**config.mk**
```make
export PLATFORM = asap7
export DESIGN_NAME = alu_cmd_master
export DESIGN_NICKNAME = d
export VERILOG_FILES = /design/src/rtl/alu_cmd_master.sv
export SDC_FILE = /design/constraint.sdc
export NUM_CORES = 1
export LEC_CHECK = 0
export BUFFER_PORTS_ARGS = -buffer_cell BUFx2_ASAP7_75t_R
export CORE_ASPECT_RATIO = 1.2
export CORE_MARGIN = 0.75
export CORE_UTILIZATION = 50
export CORNER = TC
export DETAILED_ROUTE_END_ITERATION = 8
export PLACE_DENSITY = 0.82
export SLEW_MARGIN = 20
export SYNTH_ARGS = -nofsm -noshare
export SYNTH_HDL_FRONTEND = slang
export SYNTH_SLANG_ARGS = --single-unit
```
**constraint.sdc**
```tcl
# times in ps, capacitances in fF
create_clock -name clk -period 260 [get_ports clk]
set_clock_uncertainty 5 [all_clocks]
set_input_delay 26 -clock clk [delete_from_list [all_inputs] [get_ports clk]]
set_output_delay 26 -clock clk [all_outputs]
set_load 2 [all_outputs]
```
**src/rtl/alu_cmd_master.sv**
```systemverilog
// -----------------------------------------------------------------------------
// alu_cmd_master
//
// Host-side command sequencer for the 8-bit CPU/ALU block. Load and execute
// commands arrive on a valid/ready stream and are turned into single-cycle
// ce strobes on the CPU's ce/load/opcode/data_in interface. After an execute
// strobe the sequencer waits out the CPU's busy window, samples data_out on
// the last busy cycle, and presents the result on a valid/ready result port.
//
// Parameters
//   BUSY_CYCLES  cycles the CPU stays busy after an execute strobe (1..15)
//   CNT_W        width of the optional statistics counters
//
// Ports
//   clk, rst                    clock (rising edge), synchronous active-high reset
//   cmd_valid/cmd_ready         command handshake
//   cmd_exec                    0 = load operand, 1 = execute
//   cmd_reg, cmd_data           register index, load data
//   cmd_op, cmd_cin, cmd_cout   ALU operation, carry-in, cout control (execute)
//   ce, load, opcode, data_in   registered CPU strobe, load select, opcode, operand
//   cin, cout                   registered carry-in / cout control to the CPU
//   data_out                    CPU result
//   res_valid/res_ready         result handshake
//   res_data                    captured result
//
// Optional feature (macro ALU_CMD_STATS_EN)
//   stat_clr                    synchronous clear of both counters
//   load_cnt, exec_cnt          saturating counts of load / execute strobes
// -----------------------------------------------------------------------------
module alu_cmd_master #(
    parameter int BUSY_CYCLES = 2,
    parameter int CNT_W       = 16
) (
    input  logic             clk,
    input  logic             rst,
`ifdef ALU_CMD_STATS_EN
    input  logic             stat_clr,
    output logic [CNT_W-1:0] load_cnt,
    output logic [CNT_W-1:0] exec_cnt,
`endif
    input  logic             cmd_valid,
    output logic             cmd_ready,
    input  logic             cmd_exec,
    input  logic [2:0]       cmd_reg,
    input  logic [7:0]       cmd_data,
    input  logic [3:0]       cmd_op,
    input  logic             cmd_cin,
    input  logic             cmd_cout,
    output logic             ce,
    output logic             load,
    output logic [7:0]       opcode,
    output logic [7:0]       data_in,
    output logic             cin,
    output logic             cout,
    input  logic [7:0]       data_out,
    output logic             res_valid,
    input  logic             res_ready,
    output logic [7:0]       res_data
);

    // Reject out-of-range configurations at elaboration time.
    if (BUSY_CYCLES < 1 || BUSY_CYCLES > 15) begin : g_bad_busy
        $error("alu_cmd_master: BUSY_CYCLES must be in 1..15");
    end
    if (CNT_W < 1) begin : g_bad_cnt_w
        $error("alu_cmd_master: CNT_W must be at least 1");
    end

    typedef enum logic [1:0] {
        S_IDLE     = 2'd0,
        S_DRV_LOAD = 2'd1,
        S_DRV_EXEC = 2'd2,
        S_BUSY     = 2'd3
    } state_e;

    localparam logic [3:0] BUSY_LAST = 4'(BUSY_CYCLES - 1);

    state_e     state_q;
    logic [3:0] busy_cnt_q;
    logic       ce_q;
    logic       load_q;
    logic [7:0] opcode_q;
    logic [7:0] data_in_q;
    logic       cin_q;
    logic       cout_q;
    logic       res_valid_q;
    logic [7:0] res_data_q;
    logic       cmd_accept;

    // A new command may be taken while idle or while a load strobe is on the
    // bus (back-to-back loads), but never while a result is still unread.
    assign cmd_ready  = ((state_q == S_IDLE) || (state_q == S_DRV_LOAD)) && !res_valid_q;
    assign cmd_accept = cmd_valid && cmd_ready;

    // NOTE: state and outputs use non-blocking assignments so every register
    // updates from the values that were present before the clock edge.
    always_ff @(posedge clk) begin
        if (rst) begin
            state_q     <= S_IDLE;
            busy_cnt_q  <= 4'd0;
            ce_q        <= 1'b0;
            load_q      <= 1'b0;
            opcode_q    <= 8'h00;
            data_in_q   <= 8'h00;
            cin_q       <= 1'b0;
            cout_q      <= 1'b0;
            res_valid_q <= 1'b0;
            res_data_q  <= 8'h00;
        end else begin
            // ce and load are strobes: low unless a command is launched below.
            ce_q   <= 1'b0;
            load_q <= 1'b0;

            if (res_valid_q && res_ready) begin
                res_valid_q <= 1'b0;
            end

            case (state_q)
                S_IDLE, S_DRV_LOAD: begin
                    if (cmd_accept) begin
                        ce_q <= 1'b1;
                        if (cmd_exec) begin
                            state_q  <= S_DRV_EXEC;
                            opcode_q <= {1'b0, cmd_reg, cmd_op};
                            cin_q    <= cmd_cin;
                            cout_q   <= cmd_cout;
                        end else begin
                            state_q   <= S_DRV_LOAD;
                            load_q    <= 1'b1;
                            opcode_q  <= {1'b0, cmd_reg, 4'h0};
                            data_in_q <= cmd_data;
                        end
                    end else begin
                        state_q <= S_IDLE;
                    end
                end

                S_DRV_EXEC: begin
                    state_q    <= S_BUSY;
                    busy_cnt_q <= BUSY_LAST;
                end

                S_BUSY: begin
                    // The CPU result is valid on the final busy cycle.
                    if (busy_cnt_q == 4'd0) begin
                        state_q     <= S_IDLE;
                        res_data_q  <= data_out;
                        res_valid_q <= 1'b1;
                    end else begin
                        busy_cnt_q <= busy_cnt_q - 4'd1;
                    end
                end

                default: state_q <= S_IDLE;
            endcase
        end
    end

    assign ce        = ce_q;
    assign load      = load_q;
    assign opcode    = opcode_q;
    assign data_in   = data_in_q;
    assign cin       = cin_q;
    assign cout      = cout_q;
    assign res_valid = res_valid_q;
    assign res_data  = res_data_q;

`ifdef ALU_CMD_STATS_EN
    logic [CNT_W-1:0] load_cnt_q;
    logic [CNT_W-1:0] exec_cnt_q;

    // One count per strobe cycle; stat_clr wins over a same-cycle increment.
    always_ff @(posedge clk) begin
        if (rst || stat_clr) begin
            load_cnt_q <= '0;
            exec_cnt_q <= '0;
        end else begin
            if (state_q == S_DRV_LOAD && load_cnt_q != '1) begin
                load_cnt_q <= load_cnt_q + CNT_W'(1);
            end
            if (state_q == S_DRV_EXEC && exec_cnt_q != '1) begin
                exec_cnt_q <= exec_cnt_q + CNT_W'(1);
            end
        end
    end

    assign load_cnt = load_cnt_q;
    assign exec_cnt = exec_cnt_q;
`endif

endmodule

```
; Yosys cells after proc, flatten, opt, wreduce, memory -nomap -nowiden
; Index checks and enable logic that the tools add are counted.
[totals]
word_cells = 47
ff_bits = 34
[op_classes]
n_addsub = 1
eq_ne = 5
mux = 12
bitwise = 3
n_reduce_logical = 16
[op_table]
columns = operator, n
row1 = 2-to-1 mux 4 bit, 2
row2 = case mux 4 bit (2 select lines), 1
row3 = 2-to-1 mux 2 bit, 3
row4 = case mux 2 bit (3 select lines), 1
row5 = AND reduction 2 bit, 3
row6 = AND reduction 3 bit, 2
row7 = 2-to-1 mux 1 bit, 5
row8 = equality test 2 bit (second input constant), 2
row9 = zero test 4 bit, 1
row10 = != test 2 bit (second input constant), 2
row11 = OR reduction 2 bit, 2
row12 = subtractor 4 x 1 -> 4 bit (second input constant), 1
row13 = logical AND 1 bit, 3
row14 = inverter 1 bit, 3
row15 = OR reduction 3 bit, 1
row16 = equality test 2 x 1 -> 1 bit (second input constant), 1
row17 = zero test 2 bit, 1
row18 = nonzero test 2 bit, 1
row19 = zero test 1 bit, 1
row20 = logical OR 1 bit, 1

; Depth between registers and ports, before layout
; Gate-level depths: netlist of the first run.
[logic_depth]
depth_word = 6
mapped_depth = 5

; Least setup slack after synthesis of the first run
; No wires, ideal clock.
[synth_timing]
path_kind = flip-flop to flip-flop
startpoint = register busy_cnt_q[1]
endpoint = register res_data_q[0] (netlist: res_data[0])
n_path_buf = 0
setup_slack_ps = 56.6
synth_period_minus_slack_ps = 203.4
t_arrival_ps = 178.6
setup_ps = 19.8
required_time_ps = 235.2
stages_incl_launch_ff = 4
cell_sequence = DFFHQNx1 AND3x1 AND5x1 AO21x1
[synth_via]
elab_chain_cells = 2
[synth_lines]
columns = item, line
row1 = from (decl), 79  ; logic [3:0] busy_cnt_q;
row2 = from (signal assigned), 150  ; busy_cnt_q <= busy_cnt_q - 4'd1;
row3 = zero test 4 bit, 145  ; if (busy_cnt_q == 4'd0) begin
row4 = AND reduction 2 bit (no source line), --
row5 = to (signal assigned), 147  ; res_data_q <= data_out;
row6 = to (decl), 87  ; logic [7:0] res_data_q;
; Every way passes these cells.
; A chain may end at the register's enable or synchronous reset.

; Worst setup path after layout of the first run
[layout_timing]
startpoint = register state_q[1]
endpoint = register cin_q (netlist: cin)
[layout_via]
elab_chain_cells = 5
elab_cells_between_ends = 7
classes_between = eq/ne (1) / reduce/logical (6)
[layout_lines]
columns = item, line
row1 = from (decl), 78  ; state_e state_q;
row2 = from (signal assigned), 99  ; state_q <= S_IDLE;
row3 = from (signal assigned), 123  ; state_q <= S_DRV_EXEC;
row4 = from (signal assigned), 128  ; state_q <= S_DRV_LOAD;
row5 = equality test 2 x 1 -> 1 bit / zero test 2 bit (equally long branches), "92, 118"
row6 = logical OR 1 bit, 92  ; assign cmd_ready = ((state_q == S_IDLE) || (state_q == S_DRV_LOAD)) && !res_valid_q;
row7 = logical AND 1 bit, 92
row8 = logical AND 1 bit, 93  ; assign cmd_accept = cmd_valid && cmd_ready;
row9 = AND reduction 3 bit (no source line) *, --
row10 = to (signal assigned), 125  ; cin_q <= cmd_cin;
row11 = to (decl), 84  ; logic cin_q;
; Every way passes the cells marked *; elsewhere a longest branch is shown, timed or not.

==> impl_metrics.yaml, run 1 <==
run_status:
  status: "completed"
floorplanning:
  start_util_pct: 52.0
  die_h_um: 8.75
  row_count: 26
  pin_count: 60
  die_x_um: 7.54
  die_area_um2: 66.0
  core-area_um2: 42.1
worst_setup_path:
  worstPathArrival_ps: 274
  ff2ff_path_depth: 3
  cp_top_family: "simple AND/OR/NAND/NOR gates"
  path_cells: "AND3x1 > NAND2x1 > OA211x2"
  cp_num_buf_inv: 0
  startpoint_type: "register"
  slowest_stage: "DFFHQNx1"
  crit_fanout: 11
  worstPathRequired_ps: 303
  end_kind: "register"
  cpPeakStageDelay_ps: 91
  path_depth: 3
  crit_type: "register to register"
power_and_ir_drop:
  finalPower_uw: 296
  power_density_nw_per_um2: 10700
  ir_worst_vdd_uv: 2210
  p_leak_nw: 25.0
layout:
  drive_gt1_share_pct: 45.1
  synthToLayoutAreaGrowth_pct: 26.1
  nets: 264
  fillers: 222
  diodes: 0
  layout_commonest_cell: "BUFx2"
  final_cell_mix: "BUFx2 (66), INVx1 (34), DFFHQNx1 (34)"
global_routing:
  grt_first_pass_wirelength_um: 692
  gr-total-overflow: 0
  grt_usage_pct: 8.09
  grt_max_degree: 21
  grt_pass1_vias: 1730
placed_design:
  hpwl_um: 311
  io_buffers: 58
  gp_congestion: 0.516
  dp_slack_ps: 28.7
clock_tree:
  clock_latency_ps: 50
  cts_made_buffers: 5
  cts_setup_buffers: 0
  htreeDepth: 2
  cts_buffer_depth: 2
  ctsHoldBuffers: 3
  root_buffer: "BUFx2"
  cts-resized-gates: 0
  cts_sinks: 34
  cts.clk_slew.worst_paths_ps: 30
  cts_tree: "built"
timing:
  tightestPinTransition_ps: 84.5
  final_max_slew_viol_count: 0
  finalCritPeriodShare_pct: 89.0
  setup_viol: 0
  finalHoldViolCount: 0
  relSlewSlack_pct: 73.6
  min_period_ps: 231
  rsz0062_at_grt: "no"
  max_freq_mhz: 4320
  worst_slack_ps: 28.7
  finalSetupTns_ps: 0
synth:
  syn_inst: 174
  ys_ff_latch: 34
  netlist_area_um2: 21.9
  netlist-cell-type-count: 23
  ys_seq_area_share_pct: 45.3
  syn-num-nets: 204
  syn_area_per_cell_um2: 0.126
  ys_warn_count: 1
detailed_routing:
  wl_um: 401
  firstDrtPassIters: 2
  antenna_left: 0
  wl_m2_um: 140
  vias: 1693
  drc: 0
  wl_m4_um: 40
  drt_iter0_markers: 25
  wl_per_cell_um: 1.41
  dr_wl_m3_um: 197
  viasPerCell: 5.94
job:
  drv_cap: 0
min_path:
  hold_class: "primary input to register"
  hold_depth: 3
tightest hold or removal path, cell delays in order:
cell	delay, ps
BUFx2	15
AND3x1	14
OA21x2	22
metal layers:
| metal | track usage [%] | vias up | part of all wire, % |
|---|---|---|---|
| M7 | 0 | - | 0 |
| M6 | 0 | 0 | 0 |
| M5 | 3.71 | 0 | 5.7 |
| M4 | 4.15 | 34 | 10 |
| M3 | 16.3 | 102 | 49 |
| M2 | 15.5 | 864 | 35 |
| M1 | - | 693 | - |
area by class of cell:
type | instances | area, µm² | share of cell area (%)
Sequential cell | 34 | 9.91 | 35.9
Multi-Input combinational cell | 93 | 9.37 | 33.9
Timing Repair Buffer | 65 | 4.80 | 17.4
Tap cell | 52 | 1.52 | 5.49
Inverter | 34 | 1.49 | 5.39
Clock buffer | 6 | 0.481 | 1.74
Tie cell | 1 | 0.0437 | 0.158
cell usage after synthesis:
cell      count  area, µm²
DFFHQNx1     34       9.91
INVx1        34       1.49
AO21x1       14       1.22
OA211x2      14       1.63
NOR2x1       10      0.875
AND3x1        9      0.787
AND5x1        8      0.933
OR3x1         8      0.700
AND2x2        7      0.612
BUFx2         6      0.437
OR2x2         6      0.525
AOI21x1       5      0.583
OA21x2        5      0.510
BUFx3         4      0.350
BUFx6f        2      0.292
AND4x1        1      0.102
NAND2x1       1     0.0875
NAND3x1       1      0.160
NAND3x2       1      0.292
OAI21x1       1      0.117
OR4x2         1      0.117
OR5x1         1      0.117
TIELOx1       1     0.0437
kinds of logic after synthesis:
kind of cell	share of synthesized area, %
flops	45.3
other cells	0.200
compound gates	18.6
simple gates	24.2
buf+inv	11.7
registers in the layout, summed over array words and instances (netlist names):
name        flops
opcode          7
state_q         2
cout            1
res_data        8
data_in         8
res_valid       1
ce              1
load            1
cin             1
busy_cnt_q      4
where the power goes:
| group | switching [mW] | internal, mW |
|---|---|---|
| Clock | 0.0471 | 0.0267 |
| Sequential | 0.00459 | 0.164 |
| Combinational | 0.0264 | 0.0271 |
through the flow:
stage	hold WS (ps)	instances	instance area, µm²	utilization, %
finish	4.12	285	27.6	65.6
global route	1.06	285	27.6	65.6
CTS	3.51	285	27.6	65.6
detailed placement	52.2	276	26.9	64.0
global placement	51.0	276	26.9	64.0
floorplan	34.2	174	21.9	-
path summary, 6_finish.rpt:
| check | from | end | slack (ps) |
|---|---|---|---|
| min | cmd_op[0] | opcode[0]$_SDFFE_PP0P_ | 4 |
| min reg2reg | busy_cnt_q[3]$_SDFFE_PP0P_ | busy_cnt_q[3]$_SDFFE_PP0P_ | 62 |
| max reg2reg | state_q[1]$_SDFFE_PP0P_ | cin$_SDFFE_PP0P_ | 29 |
| max | state_q[1]$_SDFFE_PP0P_ | cin$_SDFFE_PP0P_ | 29 |
Power figures use the tool's default switching activity.
==> inputs of run 2 (changes only) <==
--- a/config.mk
+++ b/config.mk
@@ -11,7 +11,7 @@
 export CORE_UTILIZATION = 50
 export CORNER = TC
 export DETAILED_ROUTE_END_ITERATION = 8
-export PLACE_DENSITY = 0.82
+export PLACE_DENSITY = 0.8
 export SLEW_MARGIN = 20
 export SYNTH_ARGS = -nofsm -noshare
 export SYNTH_HDL_FRONTEND = slang
==> impl_metrics.yaml, run 2 (synthesis results as in run 1) <==
worst_setup_path:
  slowest_stage: "DFFHQNx1"
  worstPathArrival_ps: 285
  crit_start: "state_q[1]$_SDFFE_PP0P_"
  timing.rr.end: "data_in[0]$_SDFFE_PP0P_"
  path_depth: 3
  ff2ff_path_depth: 3
  rr_startpoint: "state_q[1]$_SDFFE_PP0P_"
  worstPathRequired_ps: 303
  crit_type: "register to register"
  cp_top_family: "simple AND/OR/NAND/NOR gates"
  cpPeakStageDelay_ps: 88
  path_cells: "NAND3x2 > NOR2x1 > OA211x2"
  crit_fanout: 17
  startpoint_type: "register"
  cp_num_buf_inv: 0
  crit_end: "data_in[0]$_SDFFE_PP0P_"
  r2r_slack_ps: 17
  end_kind: "register"
timing:
  setup_viol: 0
  max_freq_mhz: 4120
  tightestPinTransition_ps: 83.9
  finalCritPeriodShare_pct: 93.3
  final_max_slew_viol_count: 0
  finalHoldViolCount: 0
  min_period_ps: 243
  rsz0062_at_grt: "no"
  relSlewSlack_pct: 73.8
  finalSetupTns_ps: 0
layout:
  layout_commonest_cell: "BUFx2"
  final_cell_mix: "BUFx2 (69), INVx1 (34), DFFHQNx1 (34)"
  instances_no_fill: 287
  diodes: 0
  drive_gt1_share_pct: 45.5
  fillers: 242
  synthToLayoutAreaGrowth_pct: 27.2
  finish.utilization_pct: 66.2
  nets: 264
  multi_input_comb_area_um2: 9.37
  regArea_um2: 9.91
global_routing:
  gr-total-overflow: 0
  grt_max_degree: 23
  grt_pass1_vias: 1638
  grt_first_pass_wirelength_um: 648
  grt_usage_pct: 7.72
detailed_routing:
  drc: 0
  drt_iter0_markers: 18
  wl_m2_um: 147
  wl_um: 391
  wl_per_cell_um: 1.36
  viasPerCell: 5.65
  vias: 1621
  dr_wl_m3_um: 175
  firstDrtPassIters: 2
  wl_m4_um: 38
  routed.top_layer: "M5"
  antenna_left: 0
floorplanning:
  die_h_um: 8.75
  pin_count: 60
  die_area_um2: 66.0
  die_x_um: 7.54
  core-area_um2: 42.1
  row_count: 26
  start_util_pct: 52.0
power_and_ir_drop:
  power_density_nw_per_um2: 11400
  finalPower_uw: 317
  ir_worst_vdd_uv: 3020
  p_leak_nw: 25.2
clock_tree:
  clock_latency_ps: 51
  cts.clk_slew.worst_paths_ps: 32
  cts_tree: "built"
  cts-resized-gates: 0
  ctsHoldBuffers: 3
  cts_sinks: 34
  htreeDepth: 2
  cts_buffer_depth: 2
  cts_made_buffers: 5
  root_buffer: "BUFx2"
  cts_setup_buffers: 0
placed_design:
  hpwl_um: 297
  dp_cells: 274
  io_buffers: 58
  gp_congestion: 0.520
job:
  drv_cap: 0
run_status:
  status: "completed"
min_path:
  hold_class: "primary input to register"
-- run 2: changes by cell type in the layout (fill, tap and decap cells not counted), sizes merged --
| cell | before | now |
|---|---|---|
| BUF | 71 | 73 |
-- run 2: area by class of cell --
cell class,instances,area share (%)
Tap cell,52,5.44
Clock buffer,8,2.72
Tie cell,1,0.157
Sequential cell,34,35.6
Inverter,34,5.34
Multi-Input combinational cell,93,33.6
Timing Repair Buffer,65,17.1
-- run 2: layer usage --
layer  vias up  global-route usage, %
M3         100                   14.3
M7           -                      0
M2         789                   14.6
M4          37                   4.71
M6           0                      0
M5           0                   4.58
M1         695                      -
-- run 2: per-stage QoR --
| step | setup slack, ps | instance area [µm²] | hold WS [ps] |
|---|---|---|---|
| after detailed placement | 24.9 | 26.7 | 50.6 |
| after global routing | 7.35 | 27.9 | 0.339 |
| after CTS | 19.4 | 27.7 | 1.29 |
| after global placement | 27.7 | 26.7 | 50.7 |
| after floorplan | 56.6 | 21.9 | 34.2 |
| final | 17.3 | 27.9 | 3.28 |
-- run 2: report_power, final --
part	internal [mW]	switching, mW
registers	0.164	0.00449
logic	0.0270	0.0261
clock network	0.0463	0.0492
total	0.237	0.0798
-- run 2: worst reg2reg max path, stage delays in order (launching register included) --
cell	delay [ps]
DFFHQNx1	88
NAND3x2	56
NOR2x1	46
OA211x2	45
-- run 2: worst min path at each step --
stage	startpoint	endpoint	slack, ps	cells past startpoint
final	cmd_op[2]	opcode[2]$_SDFFE_PP0P_	3	3
after global routing	cmd_op[2]	opcode[2]$_SDFFE_PP0P_	0.3	3
after CTS	cmd_op[3]	opcode[3]$_SDFFE_PP0P_	1	3
after detailed placement	res_ready	res_valid$_SDFF_PP0_	51	3
after global placement	res_ready	res_valid$_SDFF_PP0_	51	3
after floorplan	rst	res_data[0]$_SDFFE_PP0P_	34	2
